`config.mk`:
```
export PLATFORM = ihp-sg13g2
export DESIGN_NAME = student_event_latch8
export DESIGN_NICKNAME = d
export VERILOG_FILES = /design/src/rtl/student_event_latch8.sv
export SDC_FILE = /design/constraint.sdc
export NUM_CORES = 1
export LEC_CHECK = 0
export BUFFER_PORTS_ARGS = -buffer_cell sg13g2_buf_2
export CAP_MARGIN = 30
export CORE_AREA = 20 20 83 86
export CTS_BUF_LIST = sg13g2_buf_2
export DETAILED_ROUTE_END_ITERATION = 10
export DIE_AREA = 0 0 103 106
export PLACE_DENSITY = 0.69
export SETUP_SLACK_MARGIN = 0.3
export SLEW_MARGIN = 10
export SYNTH_ARGS = -nofsm -noshare
export SYNTH_HDL_FRONTEND = slang
export SYNTH_SLANG_ARGS = --single-unit
```
`constraint.sdc`:
```
create_clock -name clk -period 1.3 [get_ports clk]
set_input_delay 0.13 -clock clk [delete_from_list [all_inputs] [get_ports clk]]
set_output_delay 0.13 -clock clk [all_outputs]
set_load 0.01 [all_outputs]
```
`src/rtl/student_event_latch8.sv`:
```
// Sticky 8-bit event/pending register with a 4-phase read handshake.
// Optional build macro EDGE_DETECT_EN: rising-edge event qualification.
module student_event_latch8 #(
   parameter int WIDTH    = 8,
   parameter int OVF_BITS = 1
) (
   input  logic                clk,
   input  logic                rst_n,
   input  logic [WIDTH-1:0]    ev_in,
   input  logic [WIDTH-1:0]    ev_mask,
   input  logic                rd_req,
   output logic                rd_ack,
   output logic [WIDTH-1:0]    rd_data,
   output logic [OVF_BITS-1:0] rd_ovf,
   output logic [WIDTH-1:0]    pending
);

   typedef enum logic {
      IDLE = 1'b0,
      ACK  = 1'b1
   } state_t;

   localparam logic [OVF_BITS-1:0] OVF_MAX = '1;
   localparam logic [OVF_BITS-1:0] OVF_ONE = OVF_BITS'(1);

   state_t              state_q;
   state_t              state_d;
   logic                capture;
   logic                ack_d;
   logic [WIDTH-1:0]    ev_qual;
   logic [WIDTH-1:0]    ev_set;
   logic [WIDTH-1:0]    clr;
   logic [WIDTH-1:0]    pending_d;
   logic [OVF_BITS-1:0] ovf_q;
   logic [OVF_BITS-1:0] ovf_d;
   logic                ovf_hit;

`ifdef EDGE_DETECT_EN
   logic [WIDTH-1:0] ev_prev;

   always_ff @(posedge clk or negedge rst_n) begin
      if (!rst_n) begin
         ev_prev <= '0;
      end else begin
         ev_prev <= ev_in;
      end
   end

   assign ev_qual = ev_in & ~ev_prev;
`else
   assign ev_qual = ev_in;
`endif

   assign ev_set = ev_qual & ev_mask;

   // Handshake FSM: capture happens only on the IDLE->ACK transition.
   always_comb begin
      state_d = state_q;
      ack_d   = rd_ack;
      capture = 1'b0;
      unique case (state_q)
         IDLE: begin
            if (rd_req) begin
               capture = 1'b1;
               ack_d   = 1'b1;
               state_d = ACK;
            end
         end
         ACK: begin
            if (!rd_req) begin
               ack_d   = 1'b0;
               state_d = IDLE;
            end
         end
         default: begin
            ack_d   = 1'b0;
            state_d = IDLE;
         end
      endcase
   end

   always_ff @(posedge clk or negedge rst_n) begin
      if (!rst_n) begin
         state_q <= IDLE;
         rd_ack  <= 1'b0;
      end else begin
         state_q <= state_d;
         rd_ack  <= ack_d;
      end
   end

   // Set wins over clear, so an event in the capture cycle stays pending.
   always_comb begin
      clr       = capture ? pending : '0;
      pending_d = (pending & ~clr) | ev_set;
      ovf_hit   = |(ev_set & pending);
      ovf_d     = ovf_q;
      if (capture) begin
         ovf_d = '0;
      end else if (ovf_hit && (ovf_q != OVF_MAX)) begin
         ovf_d = ovf_q + OVF_ONE;
      end
   end

   always_ff @(posedge clk or negedge rst_n) begin
      if (!rst_n) begin
         pending <= '0;
         ovf_q   <= '0;
      end else begin
         pending <= pending_d;
         ovf_q   <= ovf_d;
      end
   end

   always_ff @(posedge clk or negedge rst_n) begin
      if (!rst_n) begin
         rd_data <= '0;
         rd_ovf  <= '0;
      end else if (capture) begin
         rd_data <= pending;
         rd_ovf  <= ovf_q;
      end
   end

endmodule

```
==> metrics.md, run 1 <==
| Metric | Value |
|---|---|
| Clock Latency Late Sink | 0.19 ns |
| Synth unique cells | 15 |
| FILL cells | 229 |
| CTS tree | built |
| # rows | 16 |
| Worst path top cell family by delay | multiplexers |
| Global route hottest layer | Metal2 |
| Critical Path Max Stage Delay | 0.22 ns |
| Worst-path fanout max | 8 |
| Die Width | 103 microns |
| Drt pass-1 iters | 2 |
| WP buf/inv | 1 |
| DP Area | 1802 sq um |
| Startpoint Class | flop |
| Setup Fix Bufs, Post-CTS | 0 |
| Hpwl dp | 2.464 mm |
| Main combinational cell family by area after synthesis | multiplexers |
| PostCTS Resize Cnt | 0 |
| F_max | 1202 MHz |
| Hold Path Class | in2reg |
| Synth Flop Type | dfrbpq_1 |
| Post-Syn Area | 1515 sq um |
| Total Routed Length | 2.934 mm |
| Mux contribution to synthesized area | 0.1174 |
| GRT Total Usage | 0.03998 |
| Yosys reg bits | 20 |
| Hold_ws | 0.05443 ns |
| Maximum VDD drop | 5.234 mV |
| Reg2reg end | rd_ovf$_DFFE_PN0P_ |
| Largest net degree at the start of global routing | 9 |
| Synth Area per Inst | 23.67 sq um |
| Leakage | 129.7 nW |
| Initial antenna violation count | 0 |
| Min Tclk post-route | 0.8322 ns |
| Most common cell in the synthesized netlist | dfrbpq_1 |
| Sink Count | 20 |
| Port Buf Inserts | 36 |
| Die height | 106 microns |
| Slew Limit Fails | 0 |
| Number of antenna diodes | 0 |
| Layout Utilization | 0.4894 |
| Max-fanout violation count | 0 |
| Worst slew margin | 0.9067 |
| Slowest-stage cell, CP | mux2_2 |
| Grt Metal3 use | 0.06583 |
| Vias per cell | 5.477 |
| Xor/xnor cell area share of the yosys netlist | 0 |
| Die area | 10,920 sq um |
| Fraction of layout cells with a size suffix above 1 | 0.4673 |
| Register area share after synthesis | 0.6468 |
| Finished layout cell area | 1847 sq um |
| Largest area contributor in the synthesized netlist | dfrbpq_1 |
| Drt drc | 0 |
| Hold_sp | rd_req |
| Root buf cell | buf_2 |
| CP Depth | 3 |
| Crit path cell chain | nand2b_2, buf_1, mux2_2 |
| Commonest cells in the netlist | 20 x dfrbpq_1, 9 x inv_1, 8 x a22oi_1, 8 x mux2_2, 8 x nand3_1 |
| Compound-Gate Fraction of Synth Area | 0.06329 |
| Worst Path Arrival | 0.91 ns |
| Path depth of the worst reg2reg path | 3 |
| Global-route wire length before repair | 4.392 mm |
| Hold-fix buffers, CTS | 0 |
| Metal4 Use GR | 0 |
| Synth Instances | 64 |
| I/O pins | 37 |
| Final setup viols | 0 |
| RSZ-0062 raised after global routing | false |
| Wire length per cell | 27.42 microns |
| CP Data Required Time | 1.37 ns |
| Cell Pwr Density | 731.0 nW/um^2 |
| Area contributors post-synth | dfrbpq_1 65%, mux2_2 11%, a22oi_1 5.7% |
| Core Box Area | 3774 sq um |
| Setup tns final | 0 ns |
| Final hold violations | 0 |
| Yosys warning count | 1 |
| Vias post-DR | 586 |
| Tap Cells | 0 |
| Crit Path Category | reg2reg |
| H-tree depth | 2 |
| Post-synthesis simple-gate area fraction | 0.09463 |
| Worst clock skew | 0.004170 ns |
| Area Overhead vs Synth | 21.92% |
| Worst Hold End | state_q$_DFF_PN0_ |
| Critical path endpoint category | flop |
| Iteration-0 DRC Markers | 37 |
| Worst-margin pin slew | 0.2339 ns |
| Routed Antenna Nets | 0 |
| CTS Buf Count | 5 |
| Initial core utilization | 0.4014 |
| Min-Delay Path Depth | 1 |
| Status | complete, no violations |
| Reg-to-Reg Start | state_q$_DFF_PN0_ |
| Nets | 128 |
| Gpl congestion | 0.5292 |
| Post-synth top area share | 0.6468 |
| Maxcap violations | 0 |
| R2R setup slack | 0.47 ns |
| GRT Metal2 Usage | 0.09885 |
| Final period utilization | 0.6402 |
| Clk pin slew, worst setup/hold paths | 0.05 ns |
| Global route overflow | 0 |
| Syn Nets | 83 |
| CTS Buffer Depth | 2 |
| Vias in the first global route | 636 |
==> metrics by stage <==
step                setup slack (ns)  instances  total power, W
CTS                           0.4555        107        0.001362
global placement              0.5079        102        0.001162
floorplan                     0.6266         64        0.001060
detailed placement            0.4631        102        0.001173
finish                        0.4678        107        0.001350
global route                  0.4002        107        0.001402
==> worst max-delay path by stage <==
stage	startpoint	to	slack [ns]
floorplan	state_q$_DFF_PN0_	rd_data[0]$_DFFE_PN0P_	0.63
global placement	state_q$_DFF_PN0_	rd_data[5]$_DFFE_PN0P_	0.51
detailed placement	state_q$_DFF_PN0_	rd_ovf$_DFFE_PN0P_	0.46
CTS	state_q$_DFF_PN0_	rd_ovf$_DFFE_PN0P_	0.46
global route	state_q$_DFF_PN0_	rd_data[1]$_DFFE_PN0P_	0.40
finish	state_q$_DFF_PN0_	rd_ovf$_DFFE_PN0P_	0.47
==> layer usage <==
| metal | vias to the layer above | wire length [microns] |
|---|---|---|
| Metal5 | - | 0 |
| Metal3 | 4 | 1352 |
| Metal1 | 327 | - |
| Metal2 | 255 | 1551 |
| Metal4 | 0 | 29 |
==> report_power, final <==
group          internal, W  switching (W)
sequential        0.000922      0.0000374
clock            0.0000763       0.000119
combinational     0.000112      0.0000842
==> worst reg2reg max path, stage by stage, from the launching register on <==
cell and delay [ns]:
dfrbpq_1 0.19, nand2b_2 0.12, buf_1 0.19, mux2_2 0.22
==> registers in the layout (all words and copies together), names as in the netlist <==
register  flops
ovf_q         1
pending       8
rd_ack        1
rd_data       8
rd_ovf        1
state_q       1
==> cell families (layout without fill, tap and decap cells) <==
kind of cell | count (synthesis) | in the layout
and+or+nand+nor | 15 | 15
AOI/OAI and AO/OA | 9 | 9
buffers and inverters | 11 | 54
muxes | 9 | 9
DFF | 20 | 20
==> placed cells by master (no fill, tap or decap) <==
master and n:
buf_1 4, mux2_1 1, nand3_1 8, inv_1 9, mux2_2 8, nor2_1 2, nand2b_2 1, nor4_1 1
nand2_1 1, o21ai_1 1, a22oi_1 8, dfrbpq_1 20, buf_2 41, and3_1 1, nand4_1 1
==> final cells by class <==
| cell class | instances | area [sq um] | area share |
|---|---|---|---|
| Sequential cell | 20 | 979.8 | 0.5305 |
| Multi-Input combinational cell | 33 | 417.3 | 0.2259 |
| Timing Repair Buffer | 40 | 355.6 | 0.1925 |
| Inverter | 9 | 48.99 | 0.02652 |
| Clock buffer | 5 | 45.36 | 0.02456 |
Power figures use the tool's default switching activity.
==> inputs of run 2 (changes only) <==
==> constraint.sdc (replaced) <==
create_clock -name clk -period 0.8 [get_ports clk]
set_input_delay 0.08 -clock clk [delete_from_list [all_inputs] [get_ports clk]]
set_output_delay 0.08 -clock clk [all_outputs]
set_load 0.01 [all_outputs]
==> run 2 against run 1 <==
  * Sequential power grew 65%
  * Critical path depth unchanged
  * Utilization is 12 points higher
  * Final cell count is 22% higher
  * Clock power is 65% higher
  * Cell area rose by 24%
  * First-iteration DRC count shrank 16%
  * Hold slack better by 0.024 ns
  * Flip-flop and latch count is the same
==> metrics.md, run 2 (synthesis gave the netlist of run 1 again) <==
| Metric | Value |
|---|---|
| Commonest cells after routing, fill and taps aside | 35 x buf_2, 18 x buf_1, 15 x buf_8 |
| Maximum VDD drop | 17.22 mV |
| CP Data Required Time | 0.87 ns |
| # rows | 16 |
| FF+latch area | 1002 sq um |
| Vias post-DR | 696 |
| Final period utilization | 0.8647 |
| I/O pins | 37 |
| Hpwl dp | 2.423 mm |
| Worst path top cell family by delay | flip-flops |
| Initial core utilization | 0.4014 |
| Path depth of the worst reg2reg path | 3 |
| Initial antenna violation count | 0 |
| Global route overflow | 0 |
| Global-route wire length before repair | 4.874 mm |
| Die area | 10,920 sq um |
| Sink Count | 20 |
| Worst-path fanout max | 8 |
| F_max | 1446 MHz |
| Drt drc | 0 |
| Wire length per cell | 26.22 microns |
| Leakage | 113.0 nW |
| Final hold violations | 0 |
| GRT Total Usage | 0.04277 |
| Critical path endpoint category | flop |
| Port Buf Inserts | 36 |
| WP buf/inv | 1 |
| Number of antenna diodes | 0 |
| Startpoint Class | flop |
| Core Box Area | 3774 sq um |
| Die Width | 103 microns |
| Clk pin slew, worst setup/hold paths | 0.05 ns |
| Cell Pwr Density | 1068 nW/um^2 |
| Setup tns final | 0 ns |
| Root buf cell | buf_2 |
| FILL cells | 193 |
| Crit path cell chain | nand2b_2, buf_8, mux2_2 |
| Drt pass-1 iters | 4 |
| Routed Antenna Nets | 0 |
| CTS tree | built |
| Crit Path Category | reg2reg |
| Max-fanout violation count | 0 |
| Nets | 152 |
| CTS Buf Count | 5 |
| Final setup viols | 0 |
| Biggest regs | pending: 8 flops, rd_data: 8 flops |
| R2R setup slack | 0.11 ns |
| Critical Path Max Stage Delay | 0.18 ns |
| CP Depth | 3 |
| Worst slew margin | 0.9482 |
| Area of the multi-input gates | 428.2 sq um |
| Total Routed Length | 3.435 mm |
| CTS Buffer Depth | 2 |
| Placed Instances | 102 |
| H-tree depth | 2 |
| Area Overhead vs Synth | 51.62% |
| Slowest-stage cell, CP | dfrbpq_1 |
| Iteration-0 DRC Markers | 31 |
| Min-Delay Path Depth | 3 |
| Hold Path Class | in2reg |
| Vias per cell | 5.313 |
| Die height | 106 microns |
| Worst-margin pin slew | 0.1300 ns |
| Gpl congestion | 0.5075 |
| Most common cell after layout, fill and taps aside | buf_2 |
| Slew Limit Fails | 0 |
| Tap Cells | 0 |
| Maxcap violations | 0 |
| Vias in the first global route | 739 |
| Largest net degree at the start of global routing | 9 |
| Worst clock skew | 0.004907 ns |
| Min Tclk post-route | 0.6918 ns |
| Final std cells w/o fill | 131 |
| Fraction of layout cells with a size suffix above 1 | 0.5496 |
| Worst Path Arrival | 0.76 ns |
| Status | complete, no violations |
| Clock Latency Late Sink | 0.19 ns |
| RSZ-0062 raised after global routing | true |
run 2: cell types whose count changed in the layout (fill, tap and decap cells not counted):
cell	before	now
nor4_1	1	0
dfrbpq_2	0	12
nor4_2	0	1
dfrbpq_1	20	8
buf_2	41	35
buf_1	4	18
dlygate4sd3_1	0	1
buf_8	0	15
run 2: worst min-delay path, delay by kind of cell:
kind | cells | cell delay (ns)
buf+inv | 1 | 0.07
simple gates | 1 | 0.04
compound gates | 1 | 0.04
run 2: repair_timing:
item / in CTS / in global routing
setup endpoints to repair: 36 / 36
hold buffers: 0 / 1
pin swaps: 0 / 0
cloned: 0 / 0
resized for setup: 19 / 12
setup buffers: 18 / 5
endpoints found under the hold margin: 0 / 1
run 2: cell type report:
cell class / count / area share
clock buffer: 5 / 0.01975
sequential: 20 / 0.4360
multi-input combinational: 33 / 0.1864
timing repair buffer: 64 / 0.3365
inverter: 9 / 0.02133
run 2: per-stage QoR:
| stage | total power (W) | util | hold WS (ns) | instance area, sq um | setup slack (ns) |
|---|---|---|---|---|---|
| final | 0.002454 | 0.6087 | 0.07865 | 2297 | 0.1082 |
| after floorplan | 0.001724 | - | 0.1122 | 1515 | 0.1268 |
| after global routing | 0.002538 | 0.6087 | 0.07305 | 2297 | 0.06770 |
| after CTS | 0.002353 | 0.5697 | 0.005235 | 2150 | 0.1175 |
| after global placement | 0.001898 | 0.4808 | 0.1992 | 1814 | 0.08374 |
| after detailed placement | 0.001905 | 0.4808 | 0.2006 | 1814 | 0.06520 |
run 2: final timing paths:
check | startpoint | end
max | state_q$_DFF_PN0_ | rd_data[7]$_DFFE_PN0P_
min | rd_req | rd_ack$_DFFE_PN0P_
max reg2reg | state_q$_DFF_PN0_ | rd_data[7]$_DFFE_PN0P_
min reg2reg | state_q$_DFF_PN0_ | rd_ack$_DFFE_PN0P_
max in group asynchronous | rst_n | rd_data[7]$_DFFE_PN0P_
min in group asynchronous | rst_n | ovf_q$_DFFE_PN0P_
run 2: layer usage:
metal,vias up,GRT usage,share of wire,wire [microns]
Metal5,-,0,0,0
Metal4,0,0,0.0061,21
Metal3,6,0.06550,0.43,1469
Metal2,315,0.1126,0.57,1944
Metal1,375,-,-,-
run 2: power by group:
group          total [W]  switching, W  internal (W)
sequential       0.00158     0.0000650       0.00152
combinational   0.000546      0.000186      0.000360
clock           0.000322      0.000198      0.000124
total            0.00245      0.000449       0.00200
==> inputs of run 3 (changes only) <==
--- a/config.mk
+++ b/config.mk
@@ -12,6 +12,7 @@
 export DETAILED_ROUTE_END_ITERATION = 10
 export DIE_AREA = 0 0 103 106
 export PLACE_DENSITY = 0.69
+export RECOVER_POWER = 25
 export SETUP_SLACK_MARGIN = 0.3
 export SLEW_MARGIN = 10
 export SYNTH_ARGS = -nofsm -noshare
==> run 3 against run 2 <==
  * Total power is 0.14% lower
  * Flip-flop and latch count stayed put
  * Utilization is 0.14 points lower
  * Die area stayed put
  * Critical path type unchanged
  * Final cell count stayed put
  * Critical path depth stayed put
  * Count of clock-buffer cells in the layout stayed put
  * Critical endpoint unchanged
  * Register-to-register slack hardly changed
  * Hold slack better by 0.00074 ns
  * Routed wire length is 0.23% higher
  * Combinational power hardly changed
  * Cell area is 0.24% lower
==> metrics.md, run 3 (synthesis gave the netlist of run 1 again) <==
| Metric | Value |
|---|---|
| Status | complete, no violations |
| Wire length per cell | 26.28 microns |
| Leakage | 112.8 nW |
| Startpoint Class | flop |
| Vias per cell | 5.229 |
| Hold Path Class | in2reg |
| Root buf cell | buf_2 |
| Crit Path Category | reg2reg |
| Global-route wire length before repair | 4.874 mm |
| Initial antenna violation count | 0 |
| Maxcap violations | 0 |
| Clk pin slew, worst setup/hold paths | 0.05 ns |
| Number of antenna diodes | 0 |
| Worst clock skew | 0.005526 ns |
| RSZ-0062 raised after global routing | true |
| Worst slew margin | 0.8995 |
| Final period utilization | 0.8645 |
| Tap Cells | 0 |
| Clock Latency Late Sink | 0.19 ns |
| Final hold violations | 0 |
| Worst-path fanout max | 8 |
| Drt drc | 0 |
| Sink Count | 20 |
| Fraction of layout cells with a size suffix above 1 | 0.5267 |
| Nets | 152 |
| Iteration-0 DRC Markers | 35 |
| Initial core utilization | 0.4014 |
| Worst Path Arrival | 0.76 ns |
| I/O pins | 37 |
| Drt pass-1 iters | 4 |
| CTS Buffer Depth | 2 |
| Min Tclk post-route | 0.6916 ns |
| CP Data Required Time | 0.87 ns |
| Setup tns final | 0 ns |
| Largest net degree at the start of global routing | 9 |
| Final setup viols | 0 |
| Vias in the first global route | 739 |
| Path depth of the worst reg2reg path | 3 |
| Commonest cells after routing, fill and taps aside | 32 x buf_2, 21 x buf_1, 15 x buf_8 |
| Worst-margin pin slew | 0.2519 ns |
| Die Width | 103 microns |
| CTS Buf Count | 5 |
| Layout Utilization | 0.6072 |
| Min-Delay Path Depth | 3 |
| # rows | 16 |
| Global route overflow | 0 |
| Hpwl dp | 2.423 mm |
| Die height | 106 microns |
| F_max | 1446 MHz |
| Gpl congestion | 0.5075 |
| Core Box Area | 3774 sq um |
| Cell Pwr Density | 1069 nW/um^2 |
| Vias post-DR | 685 |
| Maximum VDD drop | 17.20 mV |
| Slew Limit Fails | 0 |
| CTS tree | built |
| GRT Total Usage | 0.04277 |
| Area Overhead vs Synth | 51.26% |
| H-tree depth | 2 |
| Total Routed Length | 3.443 mm |
| Critical path endpoint category | flop |
| Most common cell after layout, fill and taps aside | buf_2 |
| Max-fanout violation count | 0 |
| Die area | 10,920 sq um |
| Port Buf Inserts | 36 |
| Routed Antenna Nets | 0 |
| Biggest regs | pending: 8 flops, rd_data: 8 flops |
[run 3: cell count changes in the layout (fill, tap and decap cells not counted)]
cell / delta
buf_1: +3
buf_2: -3
[run 3: cell type report]
class,instances,area [sq um]
fillers,195,1482
clock buffers,5,45.36
flip-flops and latches,20,1002
repair buffers,64,767.5
inverters,9,48.99
multi-input cells,33,428.2
[run 3: path summary, 6_finish.rpt]
path / from / to / slack [ns]
max: state_q$_DFF_PN0_ / rd_data[7]$_DFFE_PN0P_ / 0.11
min in group asynchronous: rst_n / ovf_q$_DFFE_PN0P_ / 0.22
min: rd_req / rd_ack$_DFFE_PN0P_ / 0.08
min reg2reg: pending[4]$_DFF_PN0_ / pending[4]$_DFF_PN0_ / 0.34
max reg2reg: state_q$_DFF_PN0_ / rd_data[7]$_DFFE_PN0P_ / 0.11
max in group asynchronous: rst_n / rd_data[7]$_DFFE_PN0P_ / 0.25
[run 3: stage by stage]
stage | hold WS, ns | area (sq um) | worst slack [ns] | total power, W | std cells
after floorplan | 0.1122 | 1515 | 0.1268 | 0.001724 | 64
after global placement | 0.1992 | 1814 | 0.08374 | 0.001898 | 102
after detailed placement | 0.2006 | 1814 | 0.06520 | 0.001905 | 102
after CTS | 0.005235 | 2150 | 0.1175 | 0.002353 | 125
after global routing | 0.07305 | 2292 | 0.06770 | 0.002536 | 131
final | 0.07939 | 2292 | 0.1084 | 0.002450 | 131
[run 3: what timing repair did]
action	CTS	global route
hold buffers	0	1
setup buffers	18	5
endpoints found under the setup margin	36	36
resized for setup	19	12
pin swaps	0	0
hold endpoints to repair	0	1
[run 3: critical path, stage by stage (launching register included)]
cell      delay [ns]
dfrbpq_1        0.18
nand2b_2        0.14
buf_8           0.11
mux2_2          0.14
[run 3: report_power, final]
group          switching, W  internal, W
Clock              0.000195     0.000124
Combinational      0.000187     0.000358
Sequential        0.0000659      0.00152
[run 3: metal layers]
layer | GRT usage | wire length [microns] | share of wire | vias to the layer above
Metal2 | 0.1126 | 2004 | 0.58 | 310
Metal3 | 0.06550 | 1439 | 0.42 | 0
Metal5 | 0 | 0 | 0 | -
Metal4 | 0 | 0 | 0 | 0
Metal1 | - | - | - | 375
